===== config.mk =====
export PLATFORM = asap7
export DESIGN_NAME = ffn_layer_sequencer
export DESIGN_NICKNAME = d
export VERILOG_FILES = /design/src/rtl/ffn_layer_sequencer.sv
export SDC_FILE = /design/constraint.sdc
export NUM_CORES = 1
export LEC_CHECK = 0
export ABC_AREA = 1
export BUFFER_PORTS_ARGS = -buffer_cell BUFx2_ASAP7_75t_R
export CAP_MARGIN = 25
export CORE_MARGIN = 0.5
export CORE_UTILIZATION = 45
export CORNER = TC
export CTS_CLUSTER_DIAMETER = 5
export DETAILED_ROUTE_END_ITERATION = 8
export GPL_TIMING_DRIVEN = 1
export PLACE_DENSITY = 0.75
export SETUP_SLACK_MARGIN = 15.0
export SKIP_CTS_REPAIR_TIMING = 1
export SYNTH_ARGS = -nofsm -noshare
export SYNTH_HDL_FRONTEND = slang
export SYNTH_SLANG_ARGS = --single-unit

===== constraint.sdc =====
# times in ps, capacitances in fF
create_clock -name clock -period 280 [get_ports clock]
set_input_delay 14 -clock clock [delete_from_list [all_inputs] [get_ports clock]]
set_output_delay 14 -clock clock [all_outputs]
set_load 1 [all_outputs]

===== src/rtl/ffn_layer_sequencer.sv =====
// ffn_layer_sequencer
// Control sequencer for the pipelined feed-forward layer datapath. It accepts one job over a
// valid/ready handshake, pulses dp_load, streams NUM_TILES weight-tile reads, follows each tile
// through the datapath latency to strobe cap_en/cap_tile, then holds out_valid until
// out_ready.
//
// Optional feature: define FFN_SEQ_PERF_EN to add the perf_cycles job-latency counter.
//
// Ports:
//   clock, reset          - rising-edge clock, asynchronous active-high reset
//   in_valid / in_ready   - job request handshake (in_ready only in IDLE)
//   wt_base               - first weight tile address, sampled on accept
//   wt_rd / wt_addr       - weight memory read strobe and address (1-cycle read latency)
//   dp_load               - one-cycle pulse to latch the input neurons
//   dp_issue              - weight operands valid at the datapath inputs
//   cap_en / cap_tile     - datapath result valid for tile cap_tile
//   out_valid / out_ready - layer result handshake towards the softmax stage
//   busy                  - sequencer not idle
//   perf_cycles           - (FFN_SEQ_PERF_EN only) cycles from accept to out_valid
module ffn_layer_sequencer #(
    parameter int unsigned NUM_TILES = 4,
    parameter int unsigned ADDR_W    = 8,
    parameter int unsigned PIPE_LAT  = 5
) (
    input  logic              clock,
    input  logic              reset,
    input  logic              in_valid,
    output logic              in_ready,
    input  logic [ADDR_W-1:0] wt_base,
    output logic              wt_rd,
    output logic [ADDR_W-1:0] wt_addr,
    output logic              dp_load,
    output logic              dp_issue,
    output logic              cap_en,
    output logic [3:0]        cap_tile,
    output logic              out_valid,
    input  logic              out_ready,
`ifdef FFN_SEQ_PERF_EN
    output logic              busy,
    output logic [15:0]       perf_cycles
`else
    output logic              busy
`endif
);

    localparam logic [3:0] LAST_TILE = 4'(NUM_TILES - 1);

    typedef enum logic [2:0] {
        StIdle,
        StLoad,
        StIssue,
        StDrain,
        StOut
    } state_e;

    state_e            state_q, state_d;
    logic [ADDR_W-1:0] base_q;
    logic [3:0]        tile_q, tile_d;
    logic              issue_q;
    logic [3:0]        issue_tile_q;
    logic [PIPE_LAT-1:0] lat_vld_q;
    logic [3:0]        lat_tile_q [PIPE_LAT];
    logic              accept;

    assign accept = (state_q == StIdle) && in_valid;

    // State register, base address latch and read-tile counter
    always_ff @(posedge clock or posedge reset) begin
        if (reset) begin
            state_q <= StIdle;
            base_q  <= '0;
            tile_q  <= '0;
        end else begin
            state_q <= state_d;
            tile_q  <= tile_d;
            if (accept) begin
                base_q <= wt_base;
            end
        end
    end

    // Read data arrives one cycle after wt_rd; the tile index rides along with it.
    // The latency line below runs regardless of state so in-flight tiles keep moving.
    always_ff @(posedge clock or posedge reset) begin
        if (reset) begin
            issue_q      <= 1'b0;
            issue_tile_q <= '0;
            lat_vld_q    <= '0;
            for (int i = 0; i < PIPE_LAT; i++) begin
                lat_tile_q[i] <= '0;
            end
        end else begin
            issue_q       <= wt_rd;
            issue_tile_q  <= tile_q;
            lat_vld_q[0]  <= issue_q;
            lat_tile_q[0] <= issue_tile_q;
            for (int i = 1; i < PIPE_LAT; i++) begin
                lat_vld_q[i]  <= lat_vld_q[i-1];
                lat_tile_q[i] <= lat_tile_q[i-1];
            end
        end
    end

    assign dp_issue = issue_q;
    assign cap_en   = lat_vld_q[PIPE_LAT-1];
    assign cap_tile = lat_tile_q[PIPE_LAT-1];

    // Next-state and state-decoded outputs
    always_comb begin
        state_d   = state_q;
        tile_d    = tile_q;
        in_ready  = 1'b0;
        dp_load   = 1'b0;
        wt_rd     = 1'b0;
        wt_addr   = '0;
        out_valid = 1'b0;
        busy      = 1'b1;
        unique case (state_q)
            StIdle: begin
                in_ready = 1'b1;
                busy     = 1'b0;
                if (in_valid) begin
                    state_d = StLoad;
                end
            end
            StLoad: begin
                dp_load = 1'b1;
                tile_d  = '0;
                state_d = StIssue;
            end
            StIssue: begin
                wt_rd   = 1'b1;
                // Modulo 2^ADDR_W wrap falls out of the truncating add
                wt_addr = base_q + ADDR_W'(tile_q);
                if (tile_q == LAST_TILE) begin
                    tile_d  = '0;
                    state_d = StDrain;
                end else begin
                    tile_d = tile_q + 4'd1;
                end
            end
            StDrain: begin
                if (cap_en && (cap_tile == LAST_TILE)) begin
                    state_d = StOut;
                end
            end
            StOut: begin
                out_valid = 1'b1;
                if (out_ready) begin
                    state_d = StIdle;
                end
            end
            default: begin
                state_d = StIdle;
            end
        endcase
    end

`ifdef FFN_SEQ_PERF_EN
    // The accept cycle counts as the first cycle, so the value seen when out_valid first
    // rises equals the accept-to-out_valid distance. Holds in OUT and IDLE.
    logic [15:0] perf_q;

    always_ff @(posedge clock or posedge reset) begin
        if (reset) begin
            perf_q <= '0;
        end else if (accept) begin
            perf_q <= 16'd1;
        end else if ((state_q != StIdle) && (state_q != StOut) && (perf_q != 16'hFFFF)) begin
            perf_q <= perf_q + 16'd1;
        end
    end

    assign perf_cycles = perf_q;
`endif

endmodule


==> impl_results.md, run 1 <==
* Final core occ at 60.7%
* CTS tree: built
* Crit Path Class: flip-flop to primary output
* Reg clk slew, reported paths at 38 ps
* DR WL/cell at roughly 1.3 microns
* R2r setup slk at approximately 47 ps
* Seq cells post-synth at between 40 and 50
* Most common cell after layout, fill and taps aside: INVx1
* Failing checks: negative setup slack
* Input/output buffers at 30
* Most frequent cells in the layout: INVx1 (48), DFFASRHQNx1 (45), TIEHIx1 (45), BUFx2 (45), BUFx3 (21)
* Switching Share at about 38%
* Die area at between 80 and 90 sq um
* Worst hold path class: input port to async pin
* Vias in the first global route at 1718
* Root Buffer: BUFx2
* Post-Place Cell Area at 35.4 sq um
* Setup_tns at -226 ps
* Clock Latency Late Sink at 54 ps
* Dpl ws at between 3 and 4 ps
* Max transition margin at between 50% and 60%
* Initial drt markers at 33
* Minimum clock period at 334 ps
* Share of cells above drive strength 1 at 32.1%
* Die H at 9.12 microns
* Drt drc at 0
* Remaining antenna violation count at 0
* Synth cell types at 31
* Critical Path RT at between 200 and 300 ps
* Setup slack after layout at -54.1 ps
* Synthesized area at 29.7 sq um
* YS warnings at 1
* Initial Utilization at 47.1%
* Clock sinks at 45
* Congestion Overflow GR at 0
* Fill cells at 322
* Hpwl dp at around 360 microns
* NetSw at 0.310 mW
* Horiz. Die Dim at roughly 9.1 microns
* # H-tree levels at 2
* FP Rows at 29
* Final instance area at between 30 and 40 sq um
* First-pass GRT wire length at 754 microns
* Area Overhead vs Synth at 29.0%
* Combinational Power Share at 49.3%
* CP Capture Type: primary output
* Max cap viols at 0
* GRT Util Overall at 7.47%
* Final slew viol count at 0
* Via count at 1928
* Worst-path maximum fanout at 3
* Max rail drop VDD at 4330 uV
* Least-Margin Pin Slew at 134 ps
* Pleak at 24.4 nW
* Max Buffers Root-to-Sink at 2
* Mean post-synth cell area at 0.156 sq um
* Syn Inst Count at 190
* Via density at 5.45
* Final wirelength at 474 microns
* Largest net degree at the start of global routing at 17
* Final Hold Fails at 0
* Fin crit share at 119%
* RSZ-0062 raised after global routing: yes
* Fin Hold WS at 0.827 ps
* Setup violators final at 5
* PwrDens at 21400 nW/um^2
* Nets at 308
* Internal Power at 0.507 mW
* Fmax at about 3.0 GHz
* CTS buffer count at 5
* Number of detailed-route iterations in the first pass at 3
* Ports at 31
* Clk pwr share at 11.4%
* Final GP Congestion at 0.533
* Part of the power in registers at 39.3%
* Final Skew at 5.00 ps
* # diodes at 0
* Startpoint types: flip-flop
* Crit path arrival time at 320 ps
* Core Area at ~63 sq um
* Outcome: finished with violations
* Sequential cell area fraction in the yosys report at 57.5%
per-layer routing:
layer  vias up  wire (microns)  GRT usage (%)  share of wire (%)
M7           -               0              0                  0
M6           0               0              0                  0
M5           0              13           1.66                2.7
M4          21              46           2.32                9.7
M3         116             242           15.0                 51
M2        1066             171           17.6                 36
M1         725               -              -                  -
power by group through the flow:
stage          combinational [mW]  clock, mW  sequential, mW
5_1_grt                     0.423     0.0997           0.325
3_5_place_dp                0.360          0           0.333
4_1_cts                     0.360     0.0950           0.327
2_1_floorplan               0.292          0           0.329
6_report                    0.403     0.0929           0.322
3_3_place_gp                0.355          0           0.332
area by class of cell:
| type | count | area, sq um | share of cell area (%) |
|---|---|---|---|
| Timing Repair Buffer | 63 | 5.12 | 13.4 |
| Tie cell | 45 | 1.97 | 5.14 |
| Multi-Input combinational cell | 81 | 9.23 | 24.1 |
| Tap cell | 58 | 1.69 | 4.42 |
| Clock buffer | 7 | 0.612 | 1.60 |
| Sequential cell | 45 | 17.1 | 44.6 |
| Inverter | 54 | 2.52 | 6.59 |
| Clock inverter | 1 | 0.0729 | 0.190 |
worst max-delay path: stages, from the launching register on:
cell and delay (ps):
DFFASRHQNx1 65, INVx1 15, NAND2x1 17, INVx1 14
FAx1 37, INVx1 25, NAND3x1 23, AO21x1 27
AND3x1 26, BUFx3 17
synth_stat cells:
cell,number,area (sq um)
AO22x1,1,0.131
AND3x1,12,1.05
XNOR2x1,1,0.175
INVx3,1,0.0729
NAND3x1,2,0.321
NOR2x2,2,0.292
OA21x2,5,0.510
AND2x2,2,0.175
BUFx6f,4,0.583
AO21x1,9,0.787
NOR2x1,5,0.437
NAND3x2,1,0.292
NAND2x1,13,1.14
OR3x1,2,0.175
FAx1,1,0.204
INVx2,3,0.175
TIEHIx1,1,0.0437
BUFx2,5,0.365
AND4x1,2,0.204
INVx1,49,2.14
OAI21x1,3,0.350
AO32x1,2,0.233
OA31x2,1,0.219
AOI211x1,1,0.175
XOR2x2,4,0.642
XOR2x1,1,0.175
AND2x4,1,0.146
DFFASRHQNx1,45,17.1
AO31x2,1,0.233
INVx6,1,0.117
AOI21x1,9,1.05
state kept, by name, indices dropped and copies added (netlist names):
register and flops:
lat_vld_q 5, dp_issue 1, lat_tile_q 16, cap_tile 4, tile_q 4, issue_tile_q 4, base_q 8, state_q 3
logic make-up after synthesis:
group                    Yosys count  synth area share [%]
AO/OA/AOI/OAI                     32                  12.4
XOR/XNOR                           6                  3.34
adder cells (fa/ha/maj)            1                 0.688
buffers and inverters             63                  11.6
flip-flops                        45                  57.5
other                              1                 0.147
AND/OR/NAND/NOR                   42                  14.3
through the flow:
stage	total power [mW]	cells
2_1_floorplan	0.621	234
3_3_place_gp	0.687	323
3_5_place_dp	0.693	323
4_1_cts	0.783	331
5_1_grt	0.847	354
6_report	0.817	354
path summary, 6_finish.rpt:
check / cells past startpoint / to / start
hold / removal: 3 / base_q[6]$_DFFE_PP0P_ / reset
hold reg to reg: 1 / lat_tile_q[9]$_DFF_PP0_ / lat_tile_q[13]$_DFF_PP0_
min in group clock: 5 / state_q[2]$_DFFE_PP0P_ / out_ready
setup / recovery: 9 / wt_addr[4] / base_q[0]$_DFFE_PP0P_
setup reg to reg: 4 / base_q[3]$_DFFE_PP0P_ / state_q[1]$_DFFE_PP0P_
max in group asynchronous: 4 / base_q[1]$_DFFE_PP0P_ / reset
Power figures use the tool's default switching activity.
==> inputs of run 2 (changes only) <==
Settings changed: BUFFER_PORTS_ARGS -buffer_cell BUFx2_ASAP7_75t_R to unset, CAP_MARGIN 25 to unset, CORE_UTILIZATION 45 to 40, DONT_BUFFER_PORTS set to 1, PLACE_DENSITY 0.75 to 0.65.
==> run 2 against run 1 <==
The run ends with negative hold slack, negative setup slack unresolved. Sequential share of layout area grew 1.9 points. Non-clock buffer count shrank 21. Setup slack gained 2.6 ps. Critical endpoint is now wt_addr[6]. Largest cell class unchanged.
==> impl_results.md, run 2 (same netlist as run 1, synthesis figures left out) <==
* Outcome: finished with violations
* Failing checks: negative hold slack, negative setup slack
* CP Capture Type: primary output
* Share of cells above drive strength 1 at 27.3% (-4.8 points)
* Crit Path Class: flip-flop to primary output
* Congestion Overflow GR at 0 (unchanged)
* # diodes at 0 (unchanged)
* Max rail drop VDD at 4440 uV (+2.6%)
* Nets at 287 (-6.8%)
* Root Buffer: BUFx2
* Setup slack after layout at -51.5 ps (+2.62 ps)
* Pleak at 22.0 nW (-9.9%)
* Area Overhead vs Synth at 23.8%
* Max reg flops at 16 (unchanged)
* Crit path arrival time at 317 ps (-3 ps)
* Final slew viol count at 0 (unchanged)
* Die H at 9.61 microns (+5.4%)
* Clock sinks at 45 (unchanged)
* Worst-path maximum fanout at 3 (unchanged)
* FP Rows at 31 (+6.9%)
* Startpoint types: flip-flop
* First-pass GRT wire length at 699 microns (-7.3%)
* Worst r2r src: state_q[1]$_DFFE_PP0P_
* Final Skew at 6.88 ps (+1.89 ps)
* Worst r2r dst: base_q[4]$_DFFE_PP0P_
* CTS buffer count at 5 (unchanged)
* Fin crit share at 118% (-0.94 points)
* Power Total at 0.784 mW (-4.0%)
* Vias in the first global route at 1489 (-13%)
* GRT Util Overall at 6.31% (-1.2 points)
* Die area at 92.4 sq um (+11%)
* Initial Utilization at 41.5% (-5.5 points)
* M4 WL post-DR at 40 microns (-13%)
* Fmax at 3.02 GHz (+0.79%)
* Drt drc at 0 (unchanged)
* Reg with most FFs: lat_tile_q
* Core Area at 71.4 sq um (+13%)
* CTS tree: built
* Max transition margin at 50.1% (-7.9 points)
* Number of detailed-route iterations in the first pass at 2 (-1)
* Combinational Power Share at 45.4% (-3.9 points)
* Part of the power in registers at 41.3% (+2.0 points)
* Detail Route M3 WL at 226 microns (-6.6%)
* Final Hold Fails at 1 (+1)
* Clock Latency Late Sink at 59 ps (+5 ps)
* Critical Path RT at 266 ps (about the same)
* Max Buffers Root-to-Sink at 2 (unchanged)
* Fin Hold WS at -0.155 ps (-0.982 ps)
* Worst hold path class: input port to flip-flop
* Worst hold stages at 5
* Largest net degree at the start of global routing at 46 (+29)
* Setup_tns at -181 ps (+45.0 ps)
* Switching Share at 39.3% (+1.3 points)
* Final GP Congestion at 0.524 (-1.8%)
* Input/output buffers at 0 (-100%)
* NetSw at 0.308 mW (-0.75%)
* Max cap viols at 0 (unchanged)
* Hpwl dp at 322 microns (-9.7%)
* # H-tree levels at 2 (unchanged)
* Most frequent cells in the layout: INVx1 (47), DFFASRHQNx1 (45), TIEHIx1 (45)
* Via count at 1769 (-8.2%)
* Internal Power at 0.476 mW (-6.0%)
* Dpl ws at 8.39 ps (+4.82 ps)
* Via density at 5.25 (-3.6%)
* Reg clk slew, reported paths at 47 ps (+9 ps)
* Initial drt markers at 12 (-64%)
* Hold EP: state_q[2]$_DFFE_PP0P_
* Most common cell after layout, fill and taps aside: INVx1
* RSZ-0062 raised after global routing: yes
* Regs by FF count: lat_tile_q: 16 flops, base_q: 8 flops, lat_vld_q: 5 flops
* Remaining antenna violation count at 0 (unchanged)
* R2r worst-path depth at 7 (+3)
* M2 wire length at 176 microns (+2.9%)
* Final wirelength at 459 microns (-3.2%)
* PwrDens at 21300 nW/um^2 (about the same)
* R2r setup slk at 23 ps (-24 ps)
* Horiz. Die Dim at 9.61 microns (+5.4%)
* Hold path startpoint: out_ready
* DR WL/cell at 1.36 microns (+1.7%)
* Ports at 31 (unchanged)
* Clk pwr share at 13.3% (+1.9 points)
* Setup violators final at 5 (unchanged)
* Minimum clock period at 331 ps (-2.62 ps)
* Least-Margin Pin Slew at 160 ps (+25.3 ps)
run 2: cell types whose count changed in the layout (fill, tap and decap cells not counted), sizes merged:
cell,change
INV,+1
BUF,-22
run 2: routing by layer:
layer / share of wire (%) / global-route usage [%]
M2: 38 / 14.7
M3: 49 / 11.6
M4: 8.7 / 2.88
M5: 3.3 / 2.14
M6: 0 / 0
M7: 0 / 0
run 2: how the worst max path moves through the flow:
| stage | startpoint | to | slack (ps) | cells after the start |
|---|---|---|---|---|
| 5_1_grt | base_q[0]$_DFFE_PP0P_ | wt_addr[6] | -67 | 9 |
| 2_1_floorplan | tile_q[0]$_DFFE_PP0P_ | wt_addr[4] | 5 | 8 |
| 6_report | base_q[0]$_DFFE_PP0P_ | wt_addr[6] | -51 | 9 |
| 3_5_place_dp | base_q[0]$_DFFE_PP0P_ | wt_addr[4] | 8 | 8 |
| 3_3_place_gp | base_q[0]$_DFFE_PP0P_ | wt_addr[4] | 15 | 8 |
| 4_1_cts | base_q[0]$_DFFE_PP0P_ | wt_addr[4] | -64 | 8 |
run 2: area by class of cell:
cell class                 instances  area [sq um]
timing repair buffer              42          3.37
fill                             350          34.7
multi-input combinational         81          9.23
clock inverter                     2         0.204
sequential                        45          17.1
tap                               62          1.81
tie                               45          1.97
inverter                          54          2.54
clock buffer                       6         0.569
run 2: metrics by stage:
stage	area [sq um]	hold slack [ps]	cells	util (%)
3_3_place_gp	32.8	23.1	291	46.0
5_1_grt	36.7	-0.117	337	51.4
3_5_place_dp	32.8	23.5	291	46.0
2_1_floorplan	31.6	24.7	234	-
6_report	36.7	-0.155	337	51.4
4_1_cts	33.6	-49.4	299	47.1
run 2: power by group through the flow:
| stage | logic (mW) | clock network (mW) | registers (mW) |
|---|---|---|---|
| 2_1_floorplan | 0.292 | 0 | 0.329 |
| 3_3_place_gp | 0.309 | 0 | 0.332 |
| 3_5_place_dp | 0.311 | 0 | 0.333 |
| 4_1_cts | 0.312 | 0.105 | 0.326 |
| 5_1_grt | 0.378 | 0.110 | 0.329 |
| 6_report | 0.356 | 0.104 | 0.324 |
run 2: critical path: stages, from the launching register on:
cell	delay, ps
DFFASRHQNx1	71
INVx1	16
NAND2x1	16
INVx1	14
FAx1	28
BUFx3	28
OAI21x1	17
NAND3x2	25
XOR2x1	27
NOR2x1	13
==> inputs of run 3 (changes only) <==
--- a/config.mk
+++ b/config.mk
@@ -16,2 +16,3 @@
 export PLACE_DENSITY = 0.65
+export REMOVE_ABC_BUFFERS = 1
 export SETUP_SLACK_MARGIN = 15.0
==> constraint.sdc (replaced) <==
# times in ps, capacitances in fF
create_clock -name clock -period 280 [get_ports clock]
set_input_delay 28 -clock clock [delete_from_list [all_inputs] [get_ports clock]]
set_output_delay 28 -clock clock [all_outputs]
set_load 1 [all_outputs]
==> run 3 against run 2 <==
The run ends with negative setup slack unresolved. Register-to-register slack gained 3 ps. Sequential cell count is the same. Worst hold slack gained 1.2 ps. First-iteration DRC count grew 25%. Combinational power is essentially flat. Setup slack lost 10 ps. Sequential power is essentially flat. Clock-buffer cell count grew 1. Clock skew shrank 1.2 ps.
==> impl_results.md, run 3 (same netlist as run 1, synthesis figures left out) <==
* Outcome: finished with violations
* Failing checks: negative setup slack
* Clock Latency Late Sink at 56 ps (-3 ps)
* Detail Route M3 WL at 213 microns (-5.8%)
* Vias in the first global route at 1509 (+1.3%)
* Number of detailed-route iterations in the first pass at 4 (+2)
* Fin crit share at 122% (+3.7 points)
* Hold path startpoint: out_ready
* Regs by FF count: lat_tile_q: 16 flops, base_q: 8 flops, lat_vld_q: 5 flops
* Setup crit start: base_q[0]$_DFFE_PP0P_
* Final Skew at 5.67 ps (-1.21 ps)
* Least-Margin Pin Slew at 199 ps (+39.2 ps)
* Initial Utilization at 41.5% (unchanged)
* Input/output buffers at 0 (unchanged)
* Ports at 31 (unchanged)
* Final Hold Fails at 0 (-1)
* DR WL/cell at 1.36 microns (-0.31%)
* Core Area at 71.4 sq um (unchanged)
* Reg with most FFs: lat_tile_q
* FP Rows at 31 (unchanged)
* Via count at 1748 (-1.2%)
* Via density at 5.35 (+1.8%)
* GRT Util Overall at 6.25% (-0.060 points)
* Final slew viol count at 0 (unchanged)
* Max cap viols at 0 (unchanged)
* Setup slack after layout at -61.8 ps (-10.3 ps)
* Most common cell after layout, fill and taps aside: INVx1
* CP Capture Type: primary output
* Worst hold path class: input port to flip-flop
* Final core occ at 50.4% (-1.0 points)
* CTS tree: built
* Initial drt markers at 15 (+3)
* Max transition margin at 37.9% (-12 points)
* PwrDens at 21900 nW/um^2 (+2.7%)
* Largest net degree at the start of global routing at 46 (unchanged)
* CTS buffer count at 5 (unchanged)
* # diodes at 0 (unchanged)
* Fill cells at 366 (+4.6%)
* Horiz. Die Dim at 9.61 microns (unchanged)
* Max reg flops at 16 (unchanged)
* Worst r2r src: tile_q[2]$_DFFE_PP0P_
* Max Buffers Root-to-Sink at 2 (unchanged)
* Share of cells above drive strength 1 at 24.2% (-3.1 points)
* Nets at 277 (-3.5%)
* Max rail drop VDD at 4100 uV (-7.6%)
* R2r setup slk at 26 ps (+3 ps)
* Final instance area at 36.0 sq um (-2.0%)
* Drt drc at 0 (unchanged)
* Power Total at 0.789 mW (+0.62%)
* # H-tree levels at 2 (unchanged)
* Crit Path Class: flip-flop to primary output
* Clock sinks at 45 (unchanged)
* Pleak at 21.4 nW (-2.8%)
* M4 WL post-DR at 40 microns (unchanged)
* Fmax at 2.93 GHz (-3.0%)
* M2 wire length at 171 microns (-2.8%)
* Crit path arrival time at 314 ps (-4 ps)
* Root Buffer: BUFx2
* Congestion Overflow GR at 0 (unchanged)
* Reg clk slew, reported paths at 42 ps (-5 ps)
* Startpoint types: flip-flop
* Worst-path maximum fanout at 3 (unchanged)
* Final wirelength at 444 microns (-3.3%)
* Die area at 92.4 sq um (unchanged)
* Most frequent cells in the layout: INVx1 (48), DFFASRHQNx1 (45), TIEHIx1 (45)
* Final GP Congestion at 0.517 (-1.3%)
* Hpwl dp at 325 microns (+1.1%)
* RSZ-0062 raised after global routing: yes
* Minimum clock period at 342 ps (+10.3 ps)
* Die H at 9.61 microns (unchanged)
* First-pass GRT wire length at 697 microns (-0.29%)
* Post-Place Cell Area at 33.2 sq um (+1.0%)
* Area Overhead vs Synth at 21.4%
* Remaining antenna violation count at 0 (unchanged)
* Setup violators final at 6 (+1)
* Critical Path RT at 252 ps (-14 ps)
## run 3: cell types whose count changed in the layout (fill, tap and decap cells not counted), sizes merged
cell,change
BUF,-9
INV,-1
## run 3: worst max-delay path: stages, from the launching register on
cell	delay [ps]
DFFASRHQNx1	68
INVx1	16
NAND2x1	19
INVx1	17
FAx1	37
INVx1	25
NAND3x1	22
AO21x1	25
AND3x1	28
## run 3: area by class of cell
cell class	instances	area (sq um)	area share, %
Sequential cell	45	17.1	47.4
Multi-Input combinational cell	81	9.23	25.6
Clock buffer	7	0.744	2.06
Clock inverter	1	0.102	0.283
Tie cell	45	1.97	5.47
Timing Repair Buffer	32	2.58	7.17
Inverter	54	2.52	7.00
Tap cell	62	1.81	5.02
## run 3: path summary, 6_finish.rpt
path | cells after the start | end
worst max-delay path | 8 | wt_addr[4]
worst min-delay path | 4 | state_q[2]$_DFFE_PP0P_
worst max register to register | 8 | state_q[2]$_DFFE_PP0P_
worst min register to register | 1 | lat_tile_q[14]$_DFF_PP0_
max in group asynchronous | 2 | dp_issue$_DFF_PP0_
min in group asynchronous | 2 | cap_tile[2]$_DFF_PP0_
## run 3: report_power, final
group / internal (mW) / leakage, nW / switching, mW / total [mW]
Combinational: 0.163 / 13.1 / 0.192 / 0.355
Sequential: 0.276 / 7.27 / 0.0497 / 0.325
Clock: 0.0475 / 1.01 / 0.0614 / 0.109
Total: 0.487 / 21.4 / 0.303 / 0.789
## run 3: through the flow
stage	std cells	setup TNS, ps	setup WS (ps)	hold slack, ps
final	327	-264	-61.8	1.03
after global routing	327	-354	-76.2	0.476
after CTS	303	-327	-67.9	-31.5
after detailed placement	295	-0.185	-0.185	38.1
after global placement	295	0	7.14	37.4
after floorplan	225	-34.2	-18.9	35.6
## run 3: layer usage
metal / up-vias / track usage [%] / share of wire, %
M1: 665 / - / -
M2: 964 / 14.4 / 39
M3: 97 / 11.9 / 48
M4: 22 / 2.79 / 9.0
M5: 0 / 1.76 / 4.1
M6: 0 / 0 / 0
M7: - / 0 / 0
